===== config.mk =====
export PLATFORM = asap7
export DESIGN_NAME = seq_divider32
export DESIGN_NICKNAME = d
export VERILOG_FILES = /design/src/rtl/seq_divider32.sv
export SDC_FILE = /design/constraint.sdc
export NUM_CORES = 1
export LEC_CHECK = 0
export BUFFER_PORTS_ARGS = -buffer_cell BUFx2_ASAP7_75t_R
export CORE_MARGIN = 1.2
export CORE_UTILIZATION = 50
export CORNER = TC
export CTS_CLUSTER_DIAMETER = 10
export DETAILED_ROUTE_END_ITERATION = 8
export PLACE_DENSITY_LB_ADDON = 0.08
export SLEW_MARGIN = 40
export SYNTH_ARGS = -nofsm -noshare
export SYNTH_HDL_FRONTEND = slang
export SYNTH_SLANG_ARGS = --single-unit

===== constraint.sdc =====
# times in ps, capacitances in fF
create_clock -name clk -period 620 [get_ports clk]
set_clock_uncertainty 10 [all_clocks]
set_input_delay 62 -clock clk [delete_from_list [all_inputs] [get_ports clk]]
set_output_delay 62 -clock clk [all_outputs]
set_load 10 [all_outputs]

===== src/rtl/seq_divider32.sv =====
// Multicycle restoring divider (DIV/DIVU): one trial subtraction per clock, quotient to LO, remainder to HI.
// Optional build macro SEQ_DIVIDER32_ABORT_EN adds an abort input that cancels a running divide.
module seq_divider32 #(
    parameter int unsigned WIDTH = 32
) (
    input  logic             clk,
    input  logic             rst_n,
    input  logic             start,
    input  logic             is_signed,
    input  logic [WIDTH-1:0] dividend,
    input  logic [WIDTH-1:0] divisor,
`ifdef SEQ_DIVIDER32_ABORT_EN
    input  logic             abort,
`endif
    output logic             busy,
    output logic             done,
    output logic [WIDTH-1:0] quotient,
    output logic [WIDTH-1:0] remainder,
    output logic             div_by_zero
);

    localparam int unsigned CW = (WIDTH > 2) ? $clog2(WIDTH) : 1;

    typedef enum logic [1:0] {
        IDLE = 2'd0,
        RUN  = 2'd1,
        DONE = 2'd2
    } state_t;

    state_t           state_q, state_d;
    logic [WIDTH-1:0] dvd_q, dvd_d;
    logic [WIDTH-1:0] dvs_q, dvs_d;
    logic [WIDTH-1:0] prem_q, prem_d;
    logic [CW-1:0]    cnt_q, cnt_d;
    logic             neg_quo_q, neg_quo_d;
    logic             neg_rem_q, neg_rem_d;
    logic [WIDTH-1:0] quo_q, quo_d;
    logic [WIDTH-1:0] rem_q, rem_d;
    logic             dbz_q, dbz_d;
    logic             busy_q, busy_d;
    logic             done_q, done_d;
`ifdef SEQ_DIVIDER32_ABORT_EN
    logic             dbz_save_q, dbz_save_d;
`endif

    logic [WIDTH:0]   shifted_c;
    logic [WIDTH:0]   trial_c;
    logic             qbit_c;
    logic [WIDTH-1:0] q_mag_c;
    logic [WIDTH-1:0] r_mag_c;

    // Trial subtraction at WIDTH+1 bits; the MSB is the borrow / sign of the trial.
    assign shifted_c = {prem_q, dvd_q[WIDTH-1]};
    assign trial_c   = shifted_c - {1'b0, dvs_q};
    assign qbit_c    = ~trial_c[WIDTH];
    assign q_mag_c   = {dvd_q[WIDTH-2:0], qbit_c};
    assign r_mag_c   = qbit_c ? trial_c[WIDTH-1:0] : shifted_c[WIDTH-1:0];

    // Next-state and output logic.
    always_comb begin
        state_d   = state_q;
        dvd_d     = dvd_q;
        dvs_d     = dvs_q;
        prem_d    = prem_q;
        cnt_d     = cnt_q;
        neg_quo_d = neg_quo_q;
        neg_rem_d = neg_rem_q;
        quo_d     = quo_q;
        rem_d     = rem_q;
        dbz_d     = dbz_q;
`ifdef SEQ_DIVIDER32_ABORT_EN
        dbz_save_d = dbz_save_q;
`endif

        unique case (state_q)
            IDLE: begin
                if (start) begin
                    dvd_d     = (is_signed && dividend[WIDTH-1]) ? -dividend : dividend;
                    dvs_d     = (is_signed && divisor[WIDTH-1])  ? -divisor  : divisor;
                    prem_d    = '0;
                    neg_quo_d = is_signed & (dividend[WIDTH-1] ^ divisor[WIDTH-1]);
                    neg_rem_d = is_signed & dividend[WIDTH-1];
                    dbz_d     = 1'b0;
`ifdef SEQ_DIVIDER32_ABORT_EN
                    dbz_save_d = dbz_q;
`endif
                    if (divisor == '0) begin
                        // Remainder reports the raw dividend, not its magnitude.
                        quo_d   = '1;
                        rem_d   = dividend;
                        dbz_d   = 1'b1;
                        state_d = DONE;
                    end else begin
                        cnt_d   = CW'(WIDTH - 1);
                        state_d = RUN;
                    end
                end
            end
            RUN: begin
                prem_d = r_mag_c;
                dvd_d  = q_mag_c;
                cnt_d  = cnt_q - CW'(1);
                if (cnt_q == '0) begin
                    quo_d   = neg_quo_q ? -q_mag_c : q_mag_c;
                    rem_d   = neg_rem_q ? -r_mag_c : r_mag_c;
                    state_d = DONE;
                end
`ifdef SEQ_DIVIDER32_ABORT_EN
                if (abort) begin
                    quo_d   = quo_q;
                    rem_d   = rem_q;
                    dbz_d   = dbz_save_q;
                    state_d = IDLE;
                end
`endif
            end
            DONE: begin
                state_d = IDLE;
            end
            default: begin
                state_d = IDLE;
            end
        endcase

        busy_d = (state_d != IDLE);
        done_d = (state_d == DONE);
    end

    always_ff @(posedge clk or negedge rst_n) begin
        if (!rst_n) begin
            state_q   <= IDLE;
            dvd_q     <= '0;
            dvs_q     <= '0;
            prem_q    <= '0;
            cnt_q     <= '0;
            neg_quo_q <= 1'b0;
            neg_rem_q <= 1'b0;
            quo_q     <= '0;
            rem_q     <= '0;
            dbz_q     <= 1'b0;
            busy_q    <= 1'b0;
            done_q    <= 1'b0;
`ifdef SEQ_DIVIDER32_ABORT_EN
            dbz_save_q <= 1'b0;
`endif
        end else begin
            state_q   <= state_d;
            dvd_q     <= dvd_d;
            dvs_q     <= dvs_d;
            prem_q    <= prem_d;
            cnt_q     <= cnt_d;
            neg_quo_q <= neg_quo_d;
            neg_rem_q <= neg_rem_d;
            quo_q     <= quo_d;
            rem_q     <= rem_d;
            dbz_q     <= dbz_d;
            busy_q    <= busy_d;
            done_q    <= done_d;
`ifdef SEQ_DIVIDER32_ABORT_EN
            dbz_save_q <= dbz_save_d;
`endif
        end
    end

    assign busy        = busy_q;
    assign done        = done_q;
    assign quotient    = quo_q;
    assign remainder   = rem_q;
    assign div_by_zero = dbz_q;

endmodule


After elaboration in Yosys (flattened, before gate mapping):

Index checks and enable logic that the tools add are counted.

* reductions and logical operators: 11
* add/subtract/negate cells: 6
* mux-type cells: 25
* bitwise gates (word level): 4
* eq/ne operators: 6

Operators with widths (number)
* 2-to-1 mux 32 bit: 13
* case mux 32 bit (2 select lines): 4
* negator 32 bit: 4
* subtractor 33 x 32 -> 33 bit: 1
* zero test 32 bit: 1
* 2-to-1 mux 5 bit: 2
* case mux 5 bit (2 select lines): 1
* inequality test 2 bit, second input constant: 4
* 2-to-1 mux 2 bit: 3
* zero test 5 bit: 1
* subtractor 5 x 1 -> 5 bit, second input constant: 1
* case mux 2 bit (2 select lines): 1
* AND reduction 2 bit: 2
* AND reduction 4 bit: 1
* nonzero test 2 bit: 2
* AND reduction 3 bit: 1
* AND 1 bit: 2
* equality test 2 x 1 -> 1 bit, second input constant: 1
* equality test 2 bit, second input constant: 1
* logical AND 1 bit: 2
* zero test 2 bit: 1
* 2-to-1 mux 1 bit: 1
* inverter 1 bit: 1
* bitwise XOR 1 bit: 1

* word-level logic and storage cells: 64
* output and inout port bits: 67
* register bits after elaboration: 172
* input port bits: 68

Longest topological paths before layout:

Gate-level depths: netlist of the first run.

* depth in word-level cells: 6
* mapped depth: 18
* mapped depth without buffers: 15

Worst setup path after synthesis of the first run:

OpenSTA, ideal clock, no wires.

* kind: register to register
* from: register dvs_q[0]
* to: register rem_q[31] (netlist: remainder[31])
* path slack: -49.3 ps
* required time: 591.2 ps
* path buffers: 3
* clock period less this slack: 669.3 ps
* setup time: 18.8 ps
* arrival: 640.5 ps
* cell stages (with the launch flop): 19
* cells stage by stage: DFFASRHQNx1 -> INVx1 -> AND2x2 -> FAx1 -> MAJx2 -> MAJx2 -> AO221x1 -> AO221x1 -> BUFx2 -> AO21x1 -> BUFx3 -> AND3x1 -> AO211x2 -> AND4x1 -> AND4x1 -> BUFx2 -> AND5x1 -> AND4x1 -> OR3x1

* cells in the longest elaborated chain, start to end: 6

RTL lines
* start: declaration: line 32 `logic [WIDTH-1:0] dvs_q, dvs_d;`
* start signal: assignment: line 149 `dvs_q <= dvs_d;`
* subtractor 33 x 32 -> 33 bit (*): line 54 `assign trial_c = shifted_c - {1'b0, dvs_q};`
* 2-to-1 mux 32 bit (*): line 57 `assign r_mag_c = qbit_c ? trial_c[WIDTH-1:0] : shifted_c[WIDTH-1:0];`
* negator 32 bit: line 105 `rem_d = neg_rem_q ? -r_mag_c : r_mag_c;`
* 2-to-1 mux 32 bit (*): line 105
* 2-to-1 mux 32 bit (*): line 103 `if (cnt_q == '0) begin`
* case mux 32 bit (2 select lines) (*): line 75 `unique case (state_q)`
* end signal: assignment: line 155 `rem_q <= rem_d;`
* end: declaration: line 38 `logic [WIDTH-1:0] rem_q, rem_d;`

Every way passes the cells marked *; elsewhere a longest branch is shown, timed or not. The select of a mux whose other input is x is not followed.
A chain may end at the register's enable or synchronous reset.

Worst setup path in the final report of the first run:

* from: register prem_q[18]
* to: register rem_q[19] (netlist: remainder[19])

* cells in the longest elaborated chain, start to end: 6

RTL lines
* start: declaration: line 33 `logic [WIDTH-1:0] prem_q, prem_d;`
* start signal: assignment: line 150 `prem_q <= prem_d;`
* subtractor 33 x 32 -> 33 bit: line 54
* 2-to-1 mux 32 bit (*): line 57
* negator 32 bit: line 105
* 2-to-1 mux 32 bit (*): line 105
* 2-to-1 mux 32 bit (*): line 103
* case mux 32 bit (2 select lines) (*): line 75

Marked as above.

==> results of run 1 <==
==> path summary, 6_finish.rpt <==
kind,startpoint,end,slack (ps),depth (start not counted)
max in group asynchronous,rst_n,prem_q[3]$_DFFE_PN0P_,487,5
setup reg to reg,prem_q[18]$_DFFE_PN0P_,remainder[19]$_DFFE_PN0P_,14,15
hold / removal,divisor[26],dvs_q[26]$_DFFE_PN0P_,8,3
setup / recovery,prem_q[18]$_DFFE_PN0P_,remainder[19]$_DFFE_PN0P_,14,15
min in group asynchronous,rst_n,quotient[9]$_DFFE_PN0P_,14,4
hold reg to reg,quotient[8]$_DFFE_PN0P_,quotient[8]$_DFFE_PN0P_,46,1
==> worst max-delay path, cell delays in order (launching register included) <==
cell and delay [ps]:
DFFASRHQNx1_ASAP7_75t_R 74, XNOR2x2_ASAP7_75t_R 44, AND2x2_ASAP7_75t_R 23, AO32x1_ASAP7_75t_R 38, BUFx3_ASAP7_75t_R 29, AND3x1_ASAP7_75t_R 21
OR4x1_ASAP7_75t_R 46, AO21x2_ASAP7_75t_R 39, BUFx3_ASAP7_75t_R 31, AND3x1_ASAP7_75t_R 21, OR4x1_ASAP7_75t_R 43, AND3x1_ASAP7_75t_R 26
AND5x2_ASAP7_75t_R 44, AO21x2_ASAP7_75t_R 37, OA211x2_ASAP7_75t_R 38, AO221x1_ASAP7_75t_R 31
==> sequential cells by signal (all words and copies together) (netlist names), 5 cells and up <==
| name | flops |
|---|---|
| dvs_q | 32 |
| cnt_q | 5 |
| quotient | 32 |
| prem_q | 32 |
| dvd_q | 32 |
| remainder | 32 |
==> power by group through the flow <==
stage / combinational, mW / sequential, mW / clock, mW
6_report: 2.97 / 0.662 / 0.274
5_1_grt: 3.08 / 0.672 / 0.288
4_1_cts: 2.92 / 0.661 / 0.276
3_5_place_dp: 2.90 / 0.668 / 0
3_3_place_gp: 2.87 / 0.667 / 0
2_1_floorplan: 2.45 / 0.630 / 0
==> timing repair <==
| item | CTS | global route |
|---|---|---|
| gates cloned | 0 | 1 |
| pin swaps | 0 | 7 |
| setup endpoints to repair | 5 | 5 |
| setup buffers | 3 | 12 |
| hold buffers | 11 | 0 |
| resized for setup | 1 | 5 |
| hold endpoints to repair | 59 | 0 |
==> per-stage QoR <==
stage	hold slack (ps)	setup TNS, ps
floorplan	30.8	-8.01
global placement	46.8	-0.0758
detailed placement	47.2	-7.98
CTS	1.42	0
global route	1.63	0
finish	8.21	0
==> routing by layer <==
metal / up-vias / part of all wire, % / GRT usage [%]
M3: 998 / 51 / 26.6
M4: 112 / 8.5 / 1.85
M7: - / 0 / 0
M2: 9764 / 38 / 29.5
M5: 0 / 2.8 / 2.96
M1: 6298 / - / -
M6: 0 / 0 / 0
==> kinds of logic after synthesis <==
logic type | share of synthesized area, %
AOI/OAI and AO/OA | 28.3
xor gates and xnor gates | 11.6
adders and majority gates | 0.584
buffers and inverters | 6.49
DFF | 30.2
other | 0.0204
and+or+nand+nor | 22.8
==> Yosys cell counts, drive strengths merged, types with 46 or more instances <==
cell type	number	area, sq um
DFFASRHQN	171	64.8
INV	148	6.49
XNOR2	117	18.8
OA21	113	11.5
AO21	112	9.80
AND2	107	9.36
BUF	99	7.44
AND3	88	7.70
NAND2	83	7.26
OR3	69	6.04
OA211	61	7.12
AOI21	48	5.60
OR2	46	4.02
==> layout by cell type (no fill, tap or decap), drive strengths merged, types with 31 or more instances in the layout <==
cell type / instances
OA21: 113
AND4: 36
AOI22: 31
AO21: 112
INV: 155
XOR2: 38
OAI21: 37
OR2: 46
DFFASRHQN: 171
AND2: 107
OA211: 61
OR3: 69
BUF: 283
XNOR2: 118
NAND2: 83
AOI21: 48
TIEHI: 171
AND3: 88
==> cell type report <==
cell class	instances	area, sq um	area share (%)
clock buffer	20	3.85	1.55
clock inverter	10	1.62	0.653
inverter	148	6.52	2.63
multi-input combinational	1201	137	55.1
sequential	171	64.8	26.1
tap	152	4.43	1.79
tie	171	7.48	3.02
timing repair buffer	263	22.5	9.09
==> results.txt, run 1 <==
The area of the mapped netlist was 215 sq um; the average wire per standard cell was 2.64 um. The detailed router put a total of 2120 um of wire on M2. Input and output buffers added on the ports amount to 134.

The per-instance average area after synthesis is 0.133 sq um. The M3 wirelength from detailed routing came out at 2880 um. The normalized max-slew margin is 47.0%, and the sequential area share after synthesis is 30.2%.

The congestion estimate from routability-driven global placement came to 0.603. The slew at the pin with the worst max-slew slack was 170 ps; the cell area power density was 15800 nW/um^2. Critical path launch point type: a flip-flop. The total of fill cells in the finished design was 2368; the final worst-path setup slack was 14.0 ps. Timing analysis after detailed placement gives a worst setup slack of -4.18 ps. At the end of the flow the core is filled with cells to 58.6%. The tools report the max-slew violation count as 0. For this run, the detailed router's first-pass iteration total came to 6.

The logs give 679 ps for the arrival time reported for the critical path endpoint and 17 for the number of buffers created by CTS. The placed instance count is 2078, and the synthesis-stage register bit count is 171. For this run, the total global-route usage over all layers was measured as 12.5%. The tree is rooted in a BUFx4_ASAP7_75t_R. The floorplan has 76 rows. The run finished with clean final reports. The height of the die is 23.1 um, and the initial core utilization is 50.7%. The tools report the total power after layout as 3.90 mW. Excluding fillers, the count of instances in the completed layout stands at 2136. Max-cap violations in this run came to 0.

The area overhead of the layout relative to synthesis came out at 15.5%. Data on the critical path is required at its endpoint by 693 ps. Entering global routing, the biggest net connects 79 pins. The via count of the first global-routing pass is 14900. The longest clock path from root to sink contains 2 buffers.

The min-delay analysis places its worst path in the category in -> reg. Async set-reset flop share out of synthesis: 100%. From left edge to right edge, the die measures 23.1 um. TritonCTS built the clock tree. The tools report the number of diodes as 0. For this block, the via count after detailed routing is 17200. Sequential cells account for 17.0% of the total power. Of the total power, the clock network draws 7.0%.

Subtracting the final worst setup slack from the clock period gives 606 ps. Clock net sink count: 171. Of the available clock period, the critical path in the final layout requires 97.7%. The number of warning messages in the yosys log is 1. After clock tree synthesis, the clock-pin slew on the worst setup and hold paths is 18 ps. The estimated wirelength of the detail-placed design came out at 4350 um. After the last flow step, the layout net total stands at 2042. The summed area of non-filler cells in the final layout came out at 248 sq um.

Setup repair after global routing left no endpoint under its margin. The die covers 534 sq um. The H-tree generated during clock tree synthesis spans 4 levels.

The internal portion of the total power is 2.11 mW. The logs give 8440 um for the global-route wire length before repair and 44 for the number of distinct library cells after synthesis. The total routed wirelength came out at 5640 um.

Of the cells placed in the final design, the portion with a size suffix greater than 1 is 41.5%. Final-report hold violation count: 0. The boundary pin count is 135. In the synthesized netlist the dominant register cell turns out to be DFFASRHQNx1_ASAP7_75t_R.

Of the total power, the share spent switching nets is 46.1%. For the residual DRC count, the log shows 0. Setup violations remaining at the end of the flow were counted as 0.

The tools report the number of antenna-violating nets in the routed design as 0. The highest clock rate was 1650 MHz; the standard cell core area was 423 sq um. The number of DRC markers in iteration 0 is 451.

The maximum ir drop on the vdd rail is 0.00529 V, and the average vias per placed instance is 8.04. Post-place instance area: 239 sq um. By startpoint and endpoint, the worst setup path is classified as reg -> reg.

For this design the total switching power over the nets is 1.80 mW. For the count of mapped cells out of synthesis, the log shows 1619. The tools report the type of element capturing the critical path as a flip-flop. The tools report the leakage power as 193 nW. Combinational logic burns 76.0% of the power. The wire length on M4 is 482 um. The clock latency of the later-clocked register in the worst-skew pair came out at 91 ps. Global routing finished with a remaining overflow of 0. The largest driver fanout on the critical path was 9.
No activity file was read; power rests on OpenSTA's default activity.
==> run 2, diff against run 1 <==
- BUFFER_PORTS_ARGS: -buffer_cell BUFx2_ASAP7_75t_R -> default
- DONT_BUFFER_PORTS: default -> 1
- SLEW_MARGIN: 40 -> 30
==> run 2 against run 1 <==
Against the previous run: global-route usage increased by 0.50 points; fmax decreased by 0.18%; sequential cell count unchanged; total power increased by 0.24%; register-to-register slack about the same; sequential power about the same; critical path type unchanged.
==> results.txt, run 2 (synthesized netlist as in run 1, its figures left out) <==
The flow ran to the end, and the final reports show no timing, DRC or antenna violations. The fraction of layout cells with a size suffix above 1 is 39.9% (-1.6 points). For the leakage power, the log shows 183 nW (-4.8%). The estimated wirelength of the detail-placed design came out at 4320 um (-0.68%). The master cell of the clock root buffer is BUFx4_ASAP7_75t_R. The final worst-path cycle share was 97.9% (+0.18 points); the cell row count was 76 (unchanged). The area overhead of the layout relative to synthesis was 14.1%.

The boundary pin count is 135 (unchanged), and the largest incremental delay on the critical path is 79 ps (+5 ps). The tools report the number of buffers created by CTS as 17 (unchanged). The average vias per placed instance is 8.19 (+1.9%). After global routing, the most crowded layer is M2.

The total routed wirelength is 5920 um (+4.9%), and the final worst-path setup slack is 12.9 ps (-1.10 ps). The final net count is 1988 (-2.6%). The post-layout minimum cycle time works out to 607 ps (+1.10 ps). The logic depth of the worst path, buffers included came out at 14 (-1). The run gives 423 sq um (unchanged) as the standard cell core area. Leaving out fill and tap cells, the most frequent cells in the layout are DFFASRHQNx1_ASAP7_75t_R (171), TIEHIx1_ASAP7_75t_R (171), INVx1_ASAP7_75t_R (145). The most critical setup path has its startpoint at prem_q[18]$_DFFE_PN0P_. The logs give 0 (unchanged) for the final-report hold violation count and 0 (unchanged) for the setup violation total in the final timing report. The number of port buffers was 0 (-100%).

The tools report the count of H-tree levels built during CTS as 4 (unchanged). The highest clock rate was 1650 MHz (-0.18%); the width of the chip was 23.1 um (unchanged). The remaining global-route overflow came out at 0 (unchanged). The kind of critical path is reg -> reg. The critical path required time came out at 684 ps (-9 ps). STA classifies the critical path startpoint as a flip-flop.

M3 track demand over resource: 28.0% (+1.5 points). The number of DRC markers in iteration 0 was 477 (+5.8%). The summed area of non-filler cells in the final layout was 245 sq um (-1.3%); the residual DRC count was 0 (unchanged). The number of buffer and inverter instances along the worst setup path came out at 1 (-1). The average wire per standard cell is 2.84 um (+7.5%). Arrival time reported for the critical path endpoint: 672 ps (-7 ps). For the max-slew violation count, the log shows 0 (unchanged).

TritonCTS built the clock tree. The via count of the first global-routing pass is 14600 (-2.4%). Setup repair after global routing left no endpoint under its margin.

The number of antenna-violating nets in the routed design is 0 (unchanged). The type of element capturing the critical path was a flip-flop. The logs give 172 (+120%) for the maximum number of pins on one net before global-route repair and 229 sq um (-4.5%) for the post-place instance area. In this run the most critical hold path is launched from dividend[24]. The tools report the startpoint of the lowest-slack register-to-register path as prem_q[18]$_DFFE_PN0P_. The slew at the pin with the worst max-slew slack works out to 214 ps (+44.7 ps). The normalized max-slew margin came out at 33.0% (-14 points). Height of the die: 23.1 um (unchanged). By instance count, the cell type seen most on the critical path is XNOR2x2_ASAP7_75t_R. The cell area power density was 16000 nW/um^2 (+1.5%).

The slowest stage of the critical path is the DFFASRHQNx1_ASAP7_75t_R cell. The overall die area is 534 sq um (unchanged). Traced cell by cell, the critical path runs through XNOR2x2 -> AND2x2 -> AO32x1 -> NAND3x1 -> AND4x1 -> OA21x2 -> XNOR2x2 -> BUFx6f -> OR3x1 -> XNOR2x2 -> AND3x2 -> AND5x2 -> AND4x1 -> OR3x1. The number of search-and-repair iterations in the first detailed-routing pass came out at 5 (-1).

The post-route non-filler standard cell count is 2084 (-2.4%). The M2 track demand over resource was 29.8% (+0.31 points). For the global-route track usage on M4, the log shows 2.80% (+0.95 points).

The critical path's top delay family is simple AND/OR/NAND/NOR gates. The number of diodes came out at 0 (unchanged). The global-route wire length before repair was 8640 um (+2.4%). For the maximum ir drop on the vdd rail, the log shows 0.00477 V (-9.8%). The aggregate global-route resource usage is 13.0% (+0.50 points), and the placer's final routability congestion estimate is 0.599 (-0.60%).

The number of cells traversed by the worst hold path was 4 (+1). The class of the most critical hold timing path was in -> reg. The largest driver fanout on the critical path is 9 (unchanged).

Clock transition at the registers of the reported paths: 20 ps (+2 ps). For the utilization after layout, the log shows 57.8% (-0.74 points). The number of cells on the worst reg-to-reg path is 14 (-1). The total of max-cap violations is 0 (unchanged). The clock net sink count is 171 (unchanged), and the clock tree buffer depth is 2 (unchanged). The clock latency of the later-clocked register in the worst-skew pair is 93 ps (+2 ps), and the initial core utilization is 50.7% (unchanged). The logs give 1942 (-6.5%) for the placed instance count and 17100 (-0.63%) for the routed via count. The run gives 3.25 ps (+7.43 ps) as the worst setup slack after placement.
==> run 2: changes by cell type in the layout (fill, tap and decap cells not counted), sizes merged <==
cell,before,now
CKINVDC,3,9
BUF,283,227
INV,155,154
XNOR2,118,117
==> run 2: path summary, 6_finish.rpt <==
path	to	slack (ps)
hold reg to reg	quotient[7]$_DFFE_PN0P_	46
hold / removal	remainder[24]$_DFFE_PN0P_	6
setup reg to reg	remainder[31]$_DFFE_PN0P_	13
max in group asynchronous	dvs_q[0]$_DFFE_PN0P_	422
setup / recovery	remainder[31]$_DFFE_PN0P_	13
min in group asynchronous	busy$_DFF_PN0_	9
==> run 2: repair_timing <==
action / CTS / global route
hold buffers: 82 / 20
setup buffers: 0 / 6
pin swaps: 1 / 3
setup endpoints to repair: 1 / 4
hold endpoints to repair: 254 / 76
gates cloned: 0 / 0
==> run 2: tightest hold or removal path, delay by kind of cell <==
kind	cells	cell delay, ps
compound gates	2	28
simple gates	2	32
==> run 2: routing by layer <==
metal | wire length [um] | part of all wire (%) | up-vias
M2 | 2100 | 35 | 9606
M4 | 629 | 11 | 110
M1 | - | - | 6191
M6 | 1 | 0.017 | 0
M5 | 138 | 2.3 | 2
M3 | 3050 | 52 | 1155
M7 | 0 | 0 | -
==> run 2: cell type report <==
cell class | instances | area [sq um]
Clock buffer | 17 | 3.37
Clock inverter | 15 | 3.59
Fill cell | 2301 | 179
Inverter | 148 | 6.52
Multi-Input combinational cell | 1200 | 136
Sequential cell | 171 | 64.8
Tap cell | 152 | 4.43
Tie cell | 171 | 7.48
Timing Repair Buffer | 210 | 18.1
==> run 2: through the flow <==
step	hold WS [ps]	power, mW	TNS (ps)
after floorplan	30.8	3.08	-8.01
after detailed placement	33.5	3.55	0
after CTS	0.113	3.87	0
after global routing	-0.0123	4.04	0
final	5.78	3.91	0
after global placement	34.0	3.53	0
==> run 2: power by group <==
group          internal, mW  switching, mW  total [mW]
Combinational          1.48           1.49        2.96
Sequential            0.492          0.172       0.664
Clock                 0.131          0.156       0.287
Total                  2.10           1.81        3.91
==> run 3, diff against run 2 <==
- CORE_ASPECT_RATIO: default -> 2
- CORE_UTILIZATION: 50 -> 59
==> run 3 against run 2 <==
Against the previous run: wire length down 0.24%; sequential cell count unchanged; fmax down 1.5%; sequential power about the same; clock power up 32%; combinational power up 2%; critical path depth up 1; clock-buffer cell count unchanged; total power up 3.7%; largest power group unchanged.
==> results.txt, run 3 (synthesized netlist as in run 1, its figures left out) <==
The startpoint of the lowest-slack register-to-register path is prem_q[23]$_DFFE_PN0P_. The tools report the number of diodes as 0 (unchanged). Number of search-and-repair iterations in the first detailed-routing pass: 6 (+1). The cell repeated most along the worst path is AND4x1_ASAP7_75t_R. The maximum number of pins on one net before global-route repair was 172 (unchanged). The worst setup path is captured at a flip-flop.

Final worst-path cycle share: 99.4% (+1.5 points). TritonCTS built the clock tree. The slack of the worst reg-to-reg path is 3 ps (-9 ps), and the fraction of layout cells with a size suffix above 1 is 38.9% (-1.0 points). The sequential cell area came out at 64.8 sq um (unchanged).

For the overall die area, the log shows 467 sq um (-13%). The flow ran to the end, and the final reports show no timing, DRC or antenna violations. The post-place instance area was 230 sq um (+0.69%); the width of the chip was 15.9 um (-31%). The number of port buffers was 0 (unchanged).

The tools report the boundary pin count as 135 (unchanged). The number of cells traversed by the worst hold path was 3 (-1). The largest incremental delay on the critical path was 78 ps (about the same). The tools report the endpoint of the worst-slack reg-to-reg timing path as remainder[31]$_DFFE_PN0P_. The logs give 2104 (+0.96%) for the post-route non-filler standard cell count and 0 (unchanged) for the residual DRC count. For the utilization after layout, the log shows 68.8% (+11 points). The count of H-tree levels built during CTS is 4 (unchanged), and the max-slew violation count is 0 (unchanged). The clock tree buffer depth was 2 (unchanged). The cell row count was 99 (+30%). In the layout the commonest cells are DFFASRHQNx1_ASAP7_75t_R (171), TIEHIx1_ASAP7_75t_R (171), INVx1_ASAP7_75t_R (145). The logs give 1968 (-14%) for the total of fill cells in the finished design and 15400 (+5.6%) for the via count of the first global-routing pass. For the clock net sink count, the log shows 171 (unchanged). The maximum ir drop on the vdd rail came out at 0.00474 V (-0.73%).

The largest driver fanout on the critical path works out to 9 (unchanged). The slowest stage of the critical path is the DFFASRHQNx1_ASAP7_75t_R cell. The area overhead of the layout relative to synthesis was 14.8%.

The summed area of non-filler cells in the final layout came out at 246 sq um (+0.68%). The run gives 137 sq um (about the same) as the area of the multi-input gates. The average vias per placed instance came out at 8.04 (-1.9%). The tools report the initial core utilization as 60.0% (+9.3 points). Cell area power density: 16500 nW/um^2 (+3.0%).

The setup violation total in the final timing report was 0 (unchanged). The beginning of the worst hold path is dividend[14]. The standard cell core area came out at 358 sq um (-15%). The kind of critical path is reg -> reg. The global-route wire length before repair is 8600 um (-0.49%). The tools report the number of buffers created by CTS as 17 (unchanged). The worst setup path is launched from a flip-flop. The post-layout minimum cycle time is 617 ps (+9.41 ps). The worst hold path terminates at dvd_q[14]$_DFFE_PN0P_.

Highest clock rate: 1620 MHz (-1.5%). The logs give 86 ps (-7 ps) for the clock latency of the later-clocked register in the worst-skew pair and 667 ps (-5 ps) for the arrival time reported for the critical path endpoint. For the critical path required time, the log shows 670 ps (-14 ps). The tools report the routed via count as 16900 (-0.92%). Remaining global-route overflow: 0 (unchanged). The tools report the final net count as 1962 (-1.3%).

The critical path goes through XNOR2x2 -> AND4x1 -> AND2x2 -> AND3x2 -> INVx2 -> OA21x2 -> XNOR2x2 -> BUFx6f -> BUFx12f -> AND4x1 -> AO211x2 -> AND3x1 -> AND5x2 -> AND4x1 -> OR3x1. The logs give 0.599 (about the same) for the placer's final routability congestion estimate and 0 (unchanged) for the total of max-cap violations. The number of antenna-violating nets in the routed design is 0 (unchanged), and the clock transition at the registers of the reported paths is 17 ps (-3 ps). Setup repair after global routing could not meet its margin everywhere.

The run gives 330 (-31%) as the number of DRC markers in iteration 0. The aggregate global-route resource usage was 15.0% (+1.9 points); the leakage power was 187 nW (+1.7%). The number of cells on the worst reg-to-reg path came out at 15 (+1).

The final worst-path setup slack is 3.46 ps (-9.41 ps). The slew at the pin with the worst max-slew slack is 193 ps (-21.5 ps), and the estimated wirelength of the detail-placed design is 4490 um (+3.9%). The tools report the placed instance count as 1988 (+2.4%). The class of the most critical hold timing path is in -> reg. The worst setup slack after placement is -0.742 ps (-3.99 ps), and the height of the die is 29.4 um (+27%). The final-report hold violation count was 0 (unchanged); the total routed wirelength was 5900 um (-0.24%). The run gives 39.7% (+6.7 points) as the normalized max-slew margin. Average wire per standard cell: 2.80 um (-1.2%). The tree is rooted in a BUFx8_ASAP7_75t_R.
## run 3: cell count changes in the layout (fill, tap and decap cells not counted), sizes merged
cell,previous run,this run
BUF,227,200
CKINVDC,9,8
INV,154,155
XNOR2,117,118
## run 3: worst max-delay path: cells and delay by family (launching register included)
family	cells	cell delay, ps
AOI/OAI and AO/OA	2	62
xor gates and xnor gates	2	79
buffers and inverters	3	61
DFF	1	78
and+or+nand+nor	8	294
## run 3: cell type report
cell class                      instances  share of cell area (%)
Tap cell                              198                    2.34
Timing Repair Buffer                  183                    6.73
Multi-Input combinational cell       1201                    55.4
Sequential cell                       171                    26.3
Inverter                              148                    2.64
Clock buffer                           17                    2.15
Clock inverter                         15                    1.37
Tie cell                              171                    3.03
## run 3: routing by layer
| layer | track usage, % | vias up | wire [um] |
|---|---|---|---|
| M5 | 4.58 | 2 | 251 |
| M1 | - | 6139 | - |
| M7 | 0 | - | 0 |
| M6 | 0 | 0 | 3 |
| M2 | 26.3 | 9456 | 1570 |
| M3 | 36.9 | 1159 | 3440 |
| M4 | 3.80 | 151 | 632 |
## run 3: worst max-delay path by stage
| stage | cells after the start | start | slack, ps | end |
|---|---|---|---|---|
| 2_1_floorplan | 18 | dvs_q[0]$_DFFE_PN0P_ | -3 | remainder[29]$_DFFE_PN0P_ |
| 3_3_place_gp | 14 | divisor[4] | 5 | remainder[27]$_DFFE_PN0P_ |
| 3_5_place_dp | 15 | dvd_q[31]$_DFFE_PN0P_ | -0.7 | remainder[31]$_DFFE_PN0P_ |
| 4_1_cts | 16 | dvs_q[0]$_DFFE_PN0P_ | 6 | remainder[31]$_DFFE_PN0P_ |
| 5_1_grt | 18 | dvs_q[0]$_DFFE_PN0P_ | -2 | remainder[31]$_DFFE_PN0P_ |
| 6_report | 15 | prem_q[23]$_DFFE_PN0P_ | 3 | remainder[31]$_DFFE_PN0P_ |
## run 3: what timing repair did
| action | 4_1_cts | 5_1_grt |
|---|---|---|
| hold endpoints to repair | 226 | 43 |
| pin swaps | 0 | 8 |
| hold buffers | 57 | 6 |
| cloned | 0 | 2 |
| setup buffers | 4 | 13 |
| setup endpoints to repair | 3 | 14 |
## run 3: power breakdown
part           switching, mW  leakage, nW  internal, mW
Clock                  0.175         11.1         0.203
Combinational           1.50          145          1.51
Sequential             0.168         30.1         0.493
## run 3: per-stage QoR
stage / power (mW) / setup TNS, ps / hold WS [ps]
6_report: 4.06 / 0 / 1.46
5_1_grt: 4.17 / -2.82 / 0.200
4_1_cts: 3.94 / 0 / 0.0317
3_5_place_dp: 3.53 / -0.742 / 34.5
3_3_place_gp: 3.50 / 0 / 34.7
2_1_floorplan: 3.08 / -8.01 / 30.8
